==> config.mk <==
export PLATFORM = asap7
export DESIGN_NAME = alu_req_scheduler
export DESIGN_NICKNAME = d
export VERILOG_FILES = /design/src/rtl/alu_req_scheduler.sv
export SDC_FILE = /design/constraint.sdc
export NUM_CORES = 1
export LEC_CHECK = 0
export ABC_AREA = 0
export ABC_CLOCK_PERIOD_IN_PS = 350
export BUFFER_PORTS_ARGS = -buffer_cell BUFx2_ASAP7_75t_R
export CORE_MARGIN = 2
export CORE_UTILIZATION = 30
export CORNER = BC
export DETAILED_ROUTE_END_ITERATION = 7
export PLACE_DENSITY_LB_ADDON = 0.12
export SETUP_SLACK_MARGIN = 2.0
export SLEW_MARGIN = 5
export SYNTH_ARGS = -nofsm -noshare
export SYNTH_HDL_FRONTEND = slang
export SYNTH_SLANG_ARGS = --single-unit
==> constraint.sdc <==
# times in ps, capacitances in fF
create_clock -name CLK -period 350 [get_ports CLK]
set_clock_uncertainty 5 [all_clocks]
set_input_delay 70 -clock CLK [delete_from_list [all_inputs] [get_ports CLK]]
set_output_delay 70 -clock CLK [all_outputs]
set_load 10 [all_outputs]
==> src/rtl/alu_req_scheduler.sv <==
// rtl/alu_req_scheduler.sv - two-requester round-robin scheduler in front of a shared ALU
module alu_req_scheduler #(
  parameter int WIDTH   = 16,
  parameter int TIMEOUT = 8
) (
  input  logic             CLK,
  input  logic             RST,
  input  logic             REQ0_VALID,
  input  logic [3:0]       REQ0_FUN,
  input  logic [WIDTH-1:0] REQ0_A,
  input  logic [WIDTH-1:0] REQ0_B,
  output logic             REQ0_READY,
  input  logic             REQ1_VALID,
  input  logic [3:0]       REQ1_FUN,
  input  logic [WIDTH-1:0] REQ1_A,
  input  logic [WIDTH-1:0] REQ1_B,
  output logic             REQ1_READY,
  output logic [WIDTH-1:0] ALU_A,
  output logic [WIDTH-1:0] ALU_B,
  output logic [3:0]       ALU_FUN,
  output logic             ALU_EN,
  input  logic [WIDTH-1:0] ALU_OUT,
  input  logic             ALU_OUT_VALID,
  output logic             RSP_VALID,
  output logic             RSP_ID,
  output logic [WIDTH-1:0] RSP_DATA,
  output logic [3:0]       RSP_CLASS,
  output logic             RSP_TIMEOUT
);

  typedef enum logic [1:0] {S_IDLE, S_ISSUE, S_WAIT, S_RESP} state_t;

  localparam logic [7:0] TO_LAST = 8'(TIMEOUT - 1);

  state_t           r_state;
  state_t           w_next;
  logic             r_last;
  logic [7:0]       r_cnt;
  logic [3:0]       r_fun;
  logic [WIDTH-1:0] r_a;
  logic [WIDTH-1:0] r_b;
  logic             r_id;
  logic             r_rsp_id;
  logic [3:0]       r_rsp_class;
  logic [WIDTH-1:0] r_rsp_data;
  logic             r_rsp_to;

  logic             w_any;
  logic             w_grant_id;
  logic             w_hs;
  logic             w_res;
  logic             w_tmo;
  logic [3:0]       w_class;

  assign w_any = REQ0_VALID | REQ1_VALID;

  // Contention goes to whoever did not win last; a lone requester always wins.
  always_comb begin
    w_grant_id = REQ1_VALID;
    if (REQ0_VALID && REQ1_VALID) w_grant_id = ~r_last;
  end

  assign w_hs       = (r_state == S_IDLE) && !RST && w_any;
  assign REQ0_READY = w_hs && REQ0_VALID && !w_grant_id;
  assign REQ1_READY = w_hs && REQ1_VALID && w_grant_id;

  // A result arriving on the final WAIT cycle takes priority over the timeout.
  assign w_res = (r_state == S_WAIT) && ALU_OUT_VALID;
  assign w_tmo = (r_state == S_WAIT) && !ALU_OUT_VALID && (r_cnt == TO_LAST);

  always_comb begin
    w_class = 4'b1000;
    case (r_fun[3:2])
      2'b00:   w_class = 4'b1000;
      2'b01:   w_class = 4'b0100;
      2'b10:   w_class = 4'b0010;
      default: w_class = 4'b0001;
    endcase
  end

  always_comb begin
    w_next = r_state;
    case (r_state)
      S_IDLE:  if (w_hs) w_next = S_ISSUE;
      S_ISSUE: w_next = S_WAIT;
      S_WAIT:  if (w_res || w_tmo) w_next = S_RESP;
      S_RESP:  w_next = S_IDLE;
      default: w_next = S_IDLE;
    endcase
  end

  always_ff @(posedge CLK or posedge RST) begin
    if (RST) begin
      r_state     <= S_IDLE;
      r_last      <= 1'b1;
      r_cnt       <= 8'd0;
      r_fun       <= 4'd0;
      r_a         <= '0;
      r_b         <= '0;
      r_id        <= 1'b0;
      r_rsp_id    <= 1'b0;
      r_rsp_class <= 4'd0;
      r_rsp_data  <= '0;
      r_rsp_to    <= 1'b0;
    end else begin
      r_state <= w_next;
      if (w_hs) begin
        r_fun  <= w_grant_id ? REQ1_FUN : REQ0_FUN;
        r_a    <= w_grant_id ? REQ1_A : REQ0_A;
        r_b    <= w_grant_id ? REQ1_B : REQ0_B;
        r_id   <= w_grant_id;
        r_last <= w_grant_id;
      end
      if (r_state == S_ISSUE) begin
        r_cnt <= 8'd0;
      end else if ((r_state == S_WAIT) && !ALU_OUT_VALID) begin
        r_cnt <= r_cnt + 8'd1;
      end
      if (w_res) begin
        r_rsp_data <= ALU_OUT;
        r_rsp_to   <= 1'b0;
      end else if (w_tmo) begin
        r_rsp_data <= '0;
        r_rsp_to   <= 1'b1;
      end
      if (w_res || w_tmo) begin
        r_rsp_id    <= r_id;
        r_rsp_class <= w_class;
      end
    end
  end

  assign ALU_A       = r_a;
  assign ALU_B       = r_b;
  assign ALU_FUN     = r_fun;
  assign ALU_EN      = (r_state == S_ISSUE);
  assign RSP_VALID   = (r_state == S_RESP);
  assign RSP_ID      = r_rsp_id;
  assign RSP_DATA    = r_rsp_data;
  assign RSP_CLASS   = r_rsp_class;
  assign RSP_TIMEOUT = r_rsp_to;

endmodule

==> results by group, run 1 <==
Run status
  – Status: finished, final reports clean

Worst setup path
  – Crit path top cell by count: INVx1
  – Worst path top cell family by delay: buffers and inverters
  – Slowest-stage cell, CP: DFFASRHQNx1
  – Crit end category: output port
  – CP Launch Type: register
  – CP max stage delay: 64 ps
  – R2R setup slack: 89 ps
  – Critical-path cell list: INVx1 -> NAND2x1 -> INVx1 -> BUFx2
  – WP buf/inv: 3
  – CP Data Arrival Time: 222 ps
  – Worst path required time: 275 ps
  – CP Class: register to output port
  – Crit path max fanout: 9

Pwr
  – Max VDD drop: 3918 uV
  – PwrDens: 26,710 mW/mm^2
  – Leak: 33.00 nW
  – Total power: 1.921 mW

Logic synthesis
  – Avg Inst Size Synth: 0.1388 um^2
  – Xor and xnor area share after synthesis: 0%
  – Post-synth ARST share: 100.0%
  – Mapped Area: 54.84 um^2
  – Distinct cells, synth: 27
  – Largest family of logic cells by synthesized area: compound AO/OA/AOI/OAI gates
  – Synth Warn #: 1
  – Simple-gate share of the synthesized area: 12.26%
  – Sequential share of the synthesized area: 48.39%
  – Register bit total from synthesis: 70
  – Mapped Cells: 395
  – Post-synth top flop: DFFASRHQNx1
  – Compound-Gate Fraction of Synth Area: 28.72%
  – Adder-Cell Fraction of Synth Area: 0%

Clocking
  – Total setup buffers inserted after CTS: 0
  – CTS root buffer: BUFx4
  – CTS buffer count: 9
  – Post-cts sizing count: 0
  – Htree depth: 3
  – Clk buf depth: 2
  – Worst-Skew Late Latency: 47 ps
  – CTS tree: built
  – Post-CTS Hold Buffers: 0
  – Clock-pin slew on the worst setup and hold paths: 18 ps
  – CTS sink count: 70

Layout
  – # fillers: 949
  – Layout cell share with drive strength beyond 1: 43.09%
  – Multi-input combinational cell area: 22.48 um^2
  – Commonest non-fill, non-tap cell in the layout: BUFx2
  – Area growth from synthesis to layout: 31.16%
  – Final nets: 696
  – Finished Cell Area: 71.92 um^2
  – Commonest cells after routing, fill and taps aside: BUFx2 (154), DFFASRHQNx1 (70), TIEHIx1 (70), INVx1 (67), AO21x1 (41)
  – Register area: 26.54 um^2
  – Antenna cells: 0

Place
  – Pre-CTS setup slack: 60.04 ps
  – Placed cell area: 69.87 um^2
  – I/O Buffers: 154
  – Routability Congestion: 0.5516
  – DP HPWL: 1.138 mm

Timing
  – Post-route setup slack: 52.60 ps
  – Setup TNS: 0 ps
  – Minimum clock period: 297.4 ps
  – # setup viols final: 0
  – Max-slew headroom: 50.58%
  – Slew Limit Fails: 0
  – RSZ-0062 raised after global routing: false
  – Crit share post-route: 84.97%
  – Final hold vios: 0
  – Worst Tran Pin Value: 158.2 ps
  – Fmax: 3363 MHz

Die
  – I/O pin cnt: 155
  – Core area: 177.9 um^2
  – Starting density of the core: 30.83%
  – Full die area: 306.9 um^2
  – Die width: 17.52 um
  – FP Rows: 49
  – Chip height: 17.52 um

Global routing
  – Global-route wire length before repair: 2.307 mm
  – Vias in the first global route: 4,274
  – Busiest grt layer: M2
  – Grt total ovfl: 0
  – M3 Usage GRT: 10.24%
  – GR Layer Usage M4: 3.522%
  – Routing usage on M2: 12.34%
  – Total GRT Usage: 5.853%
  – Largest net degree at the start of global routing: 71

Route
  – Via/cell ratio: 6.273
  – TritonRoute pass-1 iters: 3
  – Drt wl/cell: 2.088 um
  – Drt drc: 0
  – Iteration-0 DRC Markers: 176
  – Post-route ant nets: 0
  – DRT Wirelength: 1.474 mm
  – Vias post-DR: 4,429

Hold path
  – Hold Crit Class: primary input to register

Flow run
  – Max Cap Viol: 0
[metal layers]
layer  vias up  routed length (um)
M4          93                 174
M1        1699                   -
M2        2368                 553
M3         269                 631
M7           -                   0
M5           0                 113
M6           0                   0
[worst paths after layout]
kind,startpoint,to,cells past startpoint
setup / recovery,r_state[0]$_DFFE_PP0P_,ALU_EN,4
setup reg to reg,r_state[1]$_DFFE_PP0P_,RSP_DATA[12]$_DFFE_PP0P_,4
hold reg to reg,r_id$_DFFE_PP0P_,r_id$_DFFE_PP0P_,1
min in group asynchronous,RST,r_cnt[2]$_DFFE_PP0P_,3
max in group asynchronous,RST,r_last$_DFFE_PP1P_,3
hold / removal,ALU_OUT[5],RSP_DATA[5]$_DFFE_PP0P_,2
[power breakdown]
group / leakage (nW) / switching [mW] / internal (mW) / total, mW
Combinational: 23.3 / 0.733 / 0.369 / 1.10
Sequential: 8.18 / 0.106 / 0.485 / 0.591
Clock: 1.50 / 0.118 / 0.110 / 0.228
Total: 33.0 / 0.957 / 0.964 / 1.92
[sequential cells by signal, summed over array words and instances, names as in the netlist]
register     count
RSP_CLASS        4
RSP_TIMEOUT      1
r_cnt            8
ALU_A           16
ALU_B           16
RSP_DATA        16
r_last           1
ALU_FUN          4
RSP_ID           1
r_id             1
r_state          2
[final cells by class]
| class | count | share of cell area, % |
|---|---|---|
| clock buffer | 11 | 1.926 |
| multi-input combinational | 222 | 31.26 |
| clock inverter | 5 | 0.9325 |
| inverter | 70 | 4.338 |
| timing repair buffer | 160 | 16.42 |
| tie | 70 | 4.257 |
| sequential | 70 | 36.89 |
| tap | 98 | 3.973 |
[logic make-up after synthesis]
logic type / after synthesis
buf+inv: 102
flops: 70
compound gates: 149
simple gates: 73
other cells: 1
[synth_stat cells (2+ instances only)]
library cell	number	area share (%)
AND3x1	4	0.64
AND4x1	8	1.5
AO21x1	41	6.5
AO32x1	18	3.8
AOI21x1	4	0.85
BUFx2	24	3.2
BUFx3	4	0.64
BUFx6f	4	1.1
DFFASRHQNx1	70	48
INVx1	68	5.4
NAND2x1	40	6.4
NOR2x1	2	0.32
OA211x2	38	8.1
OA21x2	38	7.1
OAI21x1	9	1.9
OR2x2	2	0.32
OR3x1	8	1.3
OR4x1	3	0.56
OR5x1	2	0.43
[per-stage QoR]
| stage | instances | utilization, % | hold WS (ps) |
|---|---|---|---|
| after floorplan | 464 | - | 31.39 |
| after global placement | 690 | 39.28 | 34.44 |
| after detailed placement | 690 | 39.28 | 33.80 |
| after CTS | 706 | 40.43 | 28.12 |
| after global routing | 706 | 40.43 | 26.31 |
| final | 706 | 40.43 | 30.65 |
Power figures use the tool's default switching activity.
==> inputs of run 2 (changes only) <==
Settings changed: ABC_AREA 0 to 1, ABC_CLOCK_PERIOD_IN_PS 350 to 310.
Clock period 350 ps to 310 ps, I/O delays scaled along.
==> run 2 against run 1 <==
  * Power rose by 11%
  * Via count fell by 0.77%
  * Worst setup slack got worse by 29 ps
  * Global-route usage fell by 0.19 points
  * Critical path depth rose by 1
  * Clock power rose by 6%
  * Sequential power rose by 14%
  * Core utilization fell by 0.49 points
  * Register-to-register slack barely moved
  * Count of clock-buffer cells in the layout fell by 1
  * Non-clock buffer count rose by 1
  * Largest cell class is now multi-input gates
==> results by group, run 2 <==
Place
  – I/O Buffers: 154 (unchanged)
  – DP HPWL: 1.198 mm (was 1.138 mm)
  – Placed cell area: 74.94 um^2 (was 69.87 um^2)
  – Routability Congestion: 0.5494 (was 0.5516)

Clocking
  – CTS tree: built (unchanged)
  – CTS root buffer: BUFx4 (unchanged)
  – Clk buf depth: 2 (unchanged)
  – CTS buffer count: 9 (unchanged)
  – Post-CTS Hold Buffers: 0 (unchanged)
  – Total setup buffers inserted after CTS: 0 (unchanged)
  – Post-cts sizing count: 0 (unchanged)
  – CTS sink count: 70 (unchanged)
  – Worst-Skew Late Latency: 48 ps (was 47 ps)
  – Clock-pin slew on the worst setup and hold paths: 19 ps (was 18 ps)
  – Htree depth: 3 (unchanged)

Hold path
  – Hold_sp: ALU_OUT[6] (was ALU_OUT[5])
  – Hold depth: 3 (was 2)
  – Hold Crit Class: primary input to register (unchanged)
  – WHS Endpoint: RSP_DATA[6]$_DFFE_PP0P_ (was RSP_DATA[5]$_DFFE_PP0P_)

Global routing
  – Grt total ovfl: 0 (unchanged)
  – Global-route wire length before repair: 2.319 mm (was 2.307 mm)
  – Vias in the first global route: 4,286 (was 4,274)
  – Largest net degree at the start of global routing: 50 (was 71)
  – Total GRT Usage: 5.665% (was 5.853%)

Die
  – Starting density of the core: 30.80% (was 30.83%)
  – Die width: 18.03 um (was 17.52 um)
  – I/O pin cnt: 155 (unchanged)
  – Chip height: 18.03 um (was 17.52 um)
  – FP Rows: 51 (was 49)
  – Core area: 191.8 um^2 (was 177.9 um^2)
  – Full die area: 325.2 um^2 (was 306.9 um^2)

Worst setup path
  – Critical-path cell list: NAND2x1 -> NOR2x1 -> NAND2x1 -> INVx1 -> BUFx2 (was INVx1 -> NAND2x1 -> INVx1 -> BUFx2)
  – WP buf/inv: 2 (was 3)
  – Worst path required time: 243 ps (was 275 ps)
  – Worst R2R Path Depth: 6 (was 4)
  – Worst path top cell family by delay: simple AND/OR/NAND/NOR gates (was buffers and inverters)
  – Crit path top cell by count: NAND2x1 (was INVx1)
  – Crit path max fanout: 7 (was 9)
  – CP max stage delay: 65 ps (was 64 ps)
  – Slowest-stage cell, CP: DFFASRHQNx1 (unchanged)
  – RR Endpoint: RSP_DATA[2]$_DFFE_PP0P_ (was RSP_DATA[12]$_DFFE_PP0P_)
  – R2R setup slack: 90 ps (was 89 ps)
  – CP Data Arrival Time: 219 ps (was 222 ps)
  – Crit end category: output port (unchanged)
  – CP Launch Type: register (unchanged)
  – CP Class: register to output port (unchanged)
  – Worst R2R Start: r_cnt[0]$_DFFE_PP0P_ (was r_state[1]$_DFFE_PP0P_)

Logic synthesis
  – Sequential share of the synthesized area: 44.91% (was 48.39%)
  – Synth area leaders: DFFASRHQNx1 (45%), OAI21x1 (21%), AND3x1 (6.2%) (was DFFASRHQNx1 (48%), OA211x2 (8.1%), OA21x2 (7.1%))
  – Largest area contributor in the netlist: DFFASRHQNx1 (unchanged)
  – Mapped Area: 59.09 um^2 (was 54.84 um^2)
  – Distinct cells, synth: 21 (was 27)
  – Synth Warn #: 1 (unchanged)
  – Post-synth ARST share: 100.0% (unchanged)
  – Synth top cells by count: OAI21x1 (104), INVx1 (72), DFFASRHQNx1 (70), AND3x1 (42), AND2x2 (38) (was DFFASRHQNx1 (70), INVx1 (68), AO21x1 (41), NAND2x1 (40))
  – Avg Inst Size Synth: 0.1362 um^2 (was 0.1388 um^2)
  – Top-count cell post-synth: OAI21x1 (was DFFASRHQNx1)
  – Register bit total from synthesis: 70 (unchanged)
  – Mapped Cells: 434 (was 395)
  – Post-synth top flop: DFFASRHQNx1 (unchanged)
  – Synth top area share: 44.91% (was 48.39%)

Timing
  – # setup viols final: 0 (unchanged)
  – RSZ-0062 raised after global routing: false (unchanged)
  – Fmax: 3491 MHz
  – Hold WS: 20.45 ps (was 30.65 ps)
  – Worst Tran Pin Value: 146.5 ps (was 158.2 ps)
  – Max-slew headroom: 54.20% (was 50.58%)
  – Final hold vios: 0 (unchanged)
  – Minimum clock period: 286.4 ps
  – Crit share post-route: 92.40%
  – Slew Limit Fails: 0 (unchanged)
  – Setup TNS: 0 ps (unchanged)

Route
  – Post-route ant nets: 0 (unchanged)
  – Iteration-0 DRC Markers: 56 (was 176)
  – Vias post-DR: 4,395 (was 4,429)
  – TritonRoute pass-1 iters: 3 (unchanged)
  – M3 wire len: 592 um (was 631 um)
  – Via/cell ratio: 5.813 (was 6.273)
  – DRT Wirelength: 1.489 mm (was 1.474 mm)
  – Drt drc: 0 (unchanged)
  – M4 routed WL: 201 um (was 174 um)
  – DRT M2 WL: 574 um (was 553 um)
  – Drt wl/cell: 1.970 um (was 2.088 um)

Layout
  – Commonest cells after routing, fill and taps aside: BUFx2 (154), OAI21x1 (104), INVx1 (71), DFFASRHQNx1 (70), TIEHIx1 (70) (was BUFx2 (154), DFFASRHQNx1 (70), TIEHIx1 (70), INVx1 (67), AO21x1 (41))
  – # fillers: 1,051 (was 949)
  – Final nets: 742 (was 696)
  – Layout cell share with drive strength beyond 1: 34.71% (was 43.09%)
  – Antenna cells: 0 (unchanged)
  – Commonest non-fill, non-tap cell in the layout: BUFx2 (unchanged)
  – Finished Cell Area: 76.62 um^2 (was 71.92 um^2)
  – Area growth from synthesis to layout: 29.66% (was 31.16%)

Flow run
  – Max Cap Viol: 0 (unchanged)

Pwr
  – Leak: 36.01 nW (was 33.00 nW)
  – Total power: 2.134 mW (was 1.921 mW)
  – PwrDens: 27,850 mW/mm^2 (was 26,710 mW/mm^2)
  – Max VDD drop: 4910 uV (was 3918 uV)

Run status
  – Status: finished, final reports clean (unchanged)
-- run 2: worst reg2reg max path, stage delays in order (launching register included) --
cell and delay, ps:
DFFASRHQNx1 59, NOR2x2 24, INVx4 10, NOR2x2 9, AOI21x1 33, NOR2x2 45, OAI21x1 21
-- run 2: cells by family (layout without fill, tap and decap cells) --
family | count (synthesis) | in the layout | synth area share (%)
buffers and inverters | 101 | 252 | 9.376
and+or+nand+nor | 150 | 150 | 23.69
other | 1 | 70 | 0.07402
DFF | 70 | 70 | 44.91
AOI/OAI and AO/OA | 112 | 112 | 21.96
-- run 2: worst max-delay path by stage --
stage | from | end | slack [ps] | cells after the start
final | r_state[0]$_DFFE_PP0P_ | REQ1_READY | 24 | 5
after global routing | r_state[0]$_DFFE_PP0P_ | REQ1_READY | 11 | 5
after CTS | r_state[0]$_DFFE_PP0P_ | REQ1_READY | 21 | 5
after detailed placement | REQ0_VALID | REQ1_READY | 55 | 7
after global placement | REQ0_VALID | REQ1_READY | 56 | 7
after floorplan | RST | r_last$_DFFE_PP1P_ | 59 | 1
-- run 2: cell type report --
class                           count  area, um^2  area share [%]
Timing Repair Buffer              161       11.90           15.53
Clock buffer                       10       1.152           1.503
Inverter                           75       3.368           4.396
Clock inverter                      6      0.5249          0.6851
Tap cell                          102       2.974           3.882
Sequential cell                    70       26.54           34.63
Multi-Input combinational cell    262       27.10           35.38
Tie cell                           70       3.062           3.996
-- run 2: metal layers --
metal,vias to the layer above,GRT usage [%]
M7,-,0
M6,0,0
M5,2,2.956
M4,102,4.051
M3,245,9.324
M2,2321,12.00
M1,1725,-
-- run 2: through the flow --
| stage | instances | setup WS [ps] | util (%) |
|---|---|---|---|
| 2_1_floorplan | 503 | 58.52 | - |
| 3_3_place_gp | 740 | 55.63 | 39.06 |
| 3_5_place_dp | 740 | 54.57 | 39.06 |
| 4_1_cts | 756 | 21.37 | 39.94 |
| 5_1_grt | 756 | 10.92 | 39.94 |
| 6_report | 756 | 23.56 | 39.94 |
-- run 2: where the power goes --
| part | internal (mW) | switching, mW |
|---|---|---|
| Clock | 0.103 | 0.137 |
| Sequential | 0.535 | 0.137 |
| Combinational | 0.341 | 0.880 |
==> inputs of run 3 (changes only) <==
Settings changed: CELL_PAD_IN_SITES_DETAIL_PLACEMENT set to 0, CELL_PAD_IN_SITES_GLOBAL_PLACEMENT set to 1.
==> run 3 against run 2 <==
  * Hold slack hardly changed
  * Sequential power barely moved
  * Flip-flop and latch count unchanged
  * First-iteration DRC count rose by 63%
  * Count of clock-buffer cells in the layout decreased by 1
  * Core utilization fell by 0.076 points
  * Die area unchanged
==> results by group, run 3 (synthesis gave the netlist of run 2 again) <==
Clocking
  – CTS buffer count: 9 (unchanged)
  – Worst-Skew Late Latency: 48 ps (about the same)
  – CTS tree: built (unchanged)
  – Post-CTS Hold Buffers: 0 (unchanged)
  – Total setup buffers inserted after CTS: 0 (unchanged)
  – CTS root buffer: BUFx4 (unchanged)
  – CTS sink count: 70 (unchanged)
  – Htree depth: 3 (unchanged)
  – Clk buf depth: 2 (unchanged)
  – Post-cts sizing count: 0 (unchanged)
  – Clock-pin slew on the worst setup and hold paths: 19 ps (about the same)

Timing
  – Minimum clock period: 284.8 ps (was 286.4 ps)
  – Setup TNS: 0 ps (unchanged)
  – Max-slew headroom: 54.59% (was 54.20%)
  – Crit share post-route: 91.87% (was 92.40%)
  – RSZ-0062 raised after global routing: false (unchanged)
  – Slew Limit Fails: 0 (unchanged)
  – Fmax: 3511 MHz (was 3491 MHz)
  – Worst Tran Pin Value: 145.3 ps (was 146.5 ps)
  – # setup viols final: 0 (unchanged)
  – Final hold vios: 0 (unchanged)

Pwr
  – Clock Power Share: 10.4% (was 11.3%)
  – Total power: 2.110 mW (was 2.134 mW)
  – Combinational share of power: 57.7% (was 57.2%)
  – Sw Share: 54.63% (was 54.11%)
  – Max VDD drop: 4942 uV (was 4910 uV)
  – Seq pwr share: 31.9% (was 31.5%)
  – P_sw: 1.153 mW (was 1.155 mW)
  – Pint: 0.9572 mW (was 0.9793 mW)
  – PwrDens: 27,590 mW/mm^2 (was 27,850 mW/mm^2)
  – Leak: 35.89 nW (was 36.01 nW)

Global routing
  – Total GRT Usage: 5.700% (was 5.665%)
  – Global-route wire length before repair: 2.342 mm (was 2.319 mm)
  – Grt total ovfl: 0 (unchanged)
  – Largest net degree at the start of global routing: 41 (was 50)
  – Vias in the first global route: 4,289 (was 4,286)

Worst setup path
  – CP Data Arrival Time: 218 ps (was 219 ps)
  – RR Endpoint: RSP_DATA[2]$_DFFE_PP0P_ (unchanged)
  – CP Class: register to output port (unchanged)
  – R2R setup slack: 91 ps (was 90 ps)
  – Worst R2R Start: r_cnt[0]$_DFFE_PP0P_ (unchanged)
  – Crit end category: output port (unchanged)
  – Worst path required time: 243 ps (about the same)
  – Crit path max fanout: 7 (unchanged)
  – Worst R2R Path Depth: 6 (unchanged)
  – CP Launch Type: register (unchanged)

Layout
  – Finished Cell Area: 76.47 um^2 (was 76.62 um^2)
  – Area growth from synthesis to layout: 29.41% (was 29.66%)
  – Layout cell share with drive strength beyond 1: 34.61% (was 34.71%)
  – Final nets: 741 (was 742)
  – Commonest non-fill, non-tap cell in the layout: BUFx2 (unchanged)
  – Antenna cells: 0 (unchanged)
  – Commonest cells after routing, fill and taps aside: BUFx2 (154), OAI21x1 (104), INVx1 (71), DFFASRHQNx1 (70), TIEHIx1 (70) (unchanged)

Die
  – I/O pin cnt: 155 (unchanged)
  – Starting density of the core: 30.80% (unchanged)
  – Core area: 191.8 um^2 (unchanged)
  – Chip height: 18.03 um (unchanged)
  – FP Rows: 51 (unchanged)
  – Full die area: 325.2 um^2 (unchanged)
  – Die width: 18.03 um (unchanged)

Hold path
  – Hold_sp: ALU_OUT[6] (unchanged)
  – Hold Crit Class: primary input to register (unchanged)
  – WHS Endpoint: RSP_DATA[6]$_DFFE_PP0P_ (unchanged)
  – Hold depth: 3 (unchanged)

Route
  – Drt drc: 0 (unchanged)
  – Iteration-0 DRC Markers: 91 (was 56)
  – Drt wl/cell: 1.984 um (was 1.970 um)
  – Vias post-DR: 4,394 (was 4,395)
  – DRT Wirelength: 1.498 mm (was 1.489 mm)
  – TritonRoute pass-1 iters: 2 (was 3)
  – Post-route ant nets: 0 (unchanged)
  – Via/cell ratio: 5.820 (was 5.813)

Place
  – Routability Congestion: 0.5534 (was 0.5494)
  – Placed cell area: 74.97 um^2 (was 74.94 um^2)
  – I/O Buffers: 154 (unchanged)
  – DP HPWL: 1.201 mm (was 1.198 mm)

Flow run
  – Max Cap Viol: 0 (unchanged)

Run status
  – Status: finished, final reports clean (unchanged)
==> run 3: cell types whose count changed in the layout (fill, tap and decap cells not counted), sizes merged <==
cell  before  now
BUF      171  169
INV       81   82
==> run 3: routing by layer <==
layer	routed length [um]	track usage (%)
M4	181	3.738
M7	0	0
M6	0	0
M3	597	9.260
M2	568	11.97
M5	151	3.612
==> run 3: power by group through the flow <==
stage               Combinational (mW)  Sequential [mW]  Clock (mW)
floorplan                         1.01            0.664           0
global placement                  1.23            0.681           0
detailed placement                1.24            0.683           0
CTS                               1.24            0.674       0.228
global route                      1.27            0.684       0.240
finish                            1.22            0.672       0.219
==> run 3: final cells by class <==
class	count	area [um^2]
flip-flops and latches	70	26.54
fillers	1047	115.4
tie cells	70	3.062
clock buffers	9	0.9185
clock inverters	7	0.5832
inverters	75	3.368
well taps	102	2.974
repair buffers	160	11.93
multi-input cells	262	27.10
==> run 3: worst max-delay path by stage <==
stage | cells after the start | startpoint | end | slack (ps)
final | 5 | r_state[0]$_DFFE_PP0P_ | REQ1_READY | 25
after global routing | 5 | r_state[0]$_DFFE_PP0P_ | REQ1_READY | 11
after CTS | 5 | r_state[0]$_DFFE_PP0P_ | REQ1_READY | 22
after detailed placement | 6 | REQ1_VALID | REQ1_READY | 71
after global placement | 6 | REQ1_VALID | REQ1_READY | 72
after floorplan | 1 | RST | r_last$_DFFE_PP1P_ | 59
==> run 3: critical path: stages, from the launching register on <==
cell and delay [ps]:
DFFASRHQNx1 65, NAND2x1 30, NOR2x1 16, NAND2x1 21, INVx1 9, BUFx2 26
==> run 3: stage by stage <==
step	std cells	worst slack (ps)	util, %	hold slack (ps)
6_report	755	25.20	39.86	20.50
3_5_place_dp	739	70.92	39.08	33.17
4_1_cts	755	22.08	39.86	17.54
5_1_grt	755	11.45	39.86	17.26
2_1_floorplan	503	58.52	-	31.86
3_3_place_gp	739	72.21	39.08	32.70
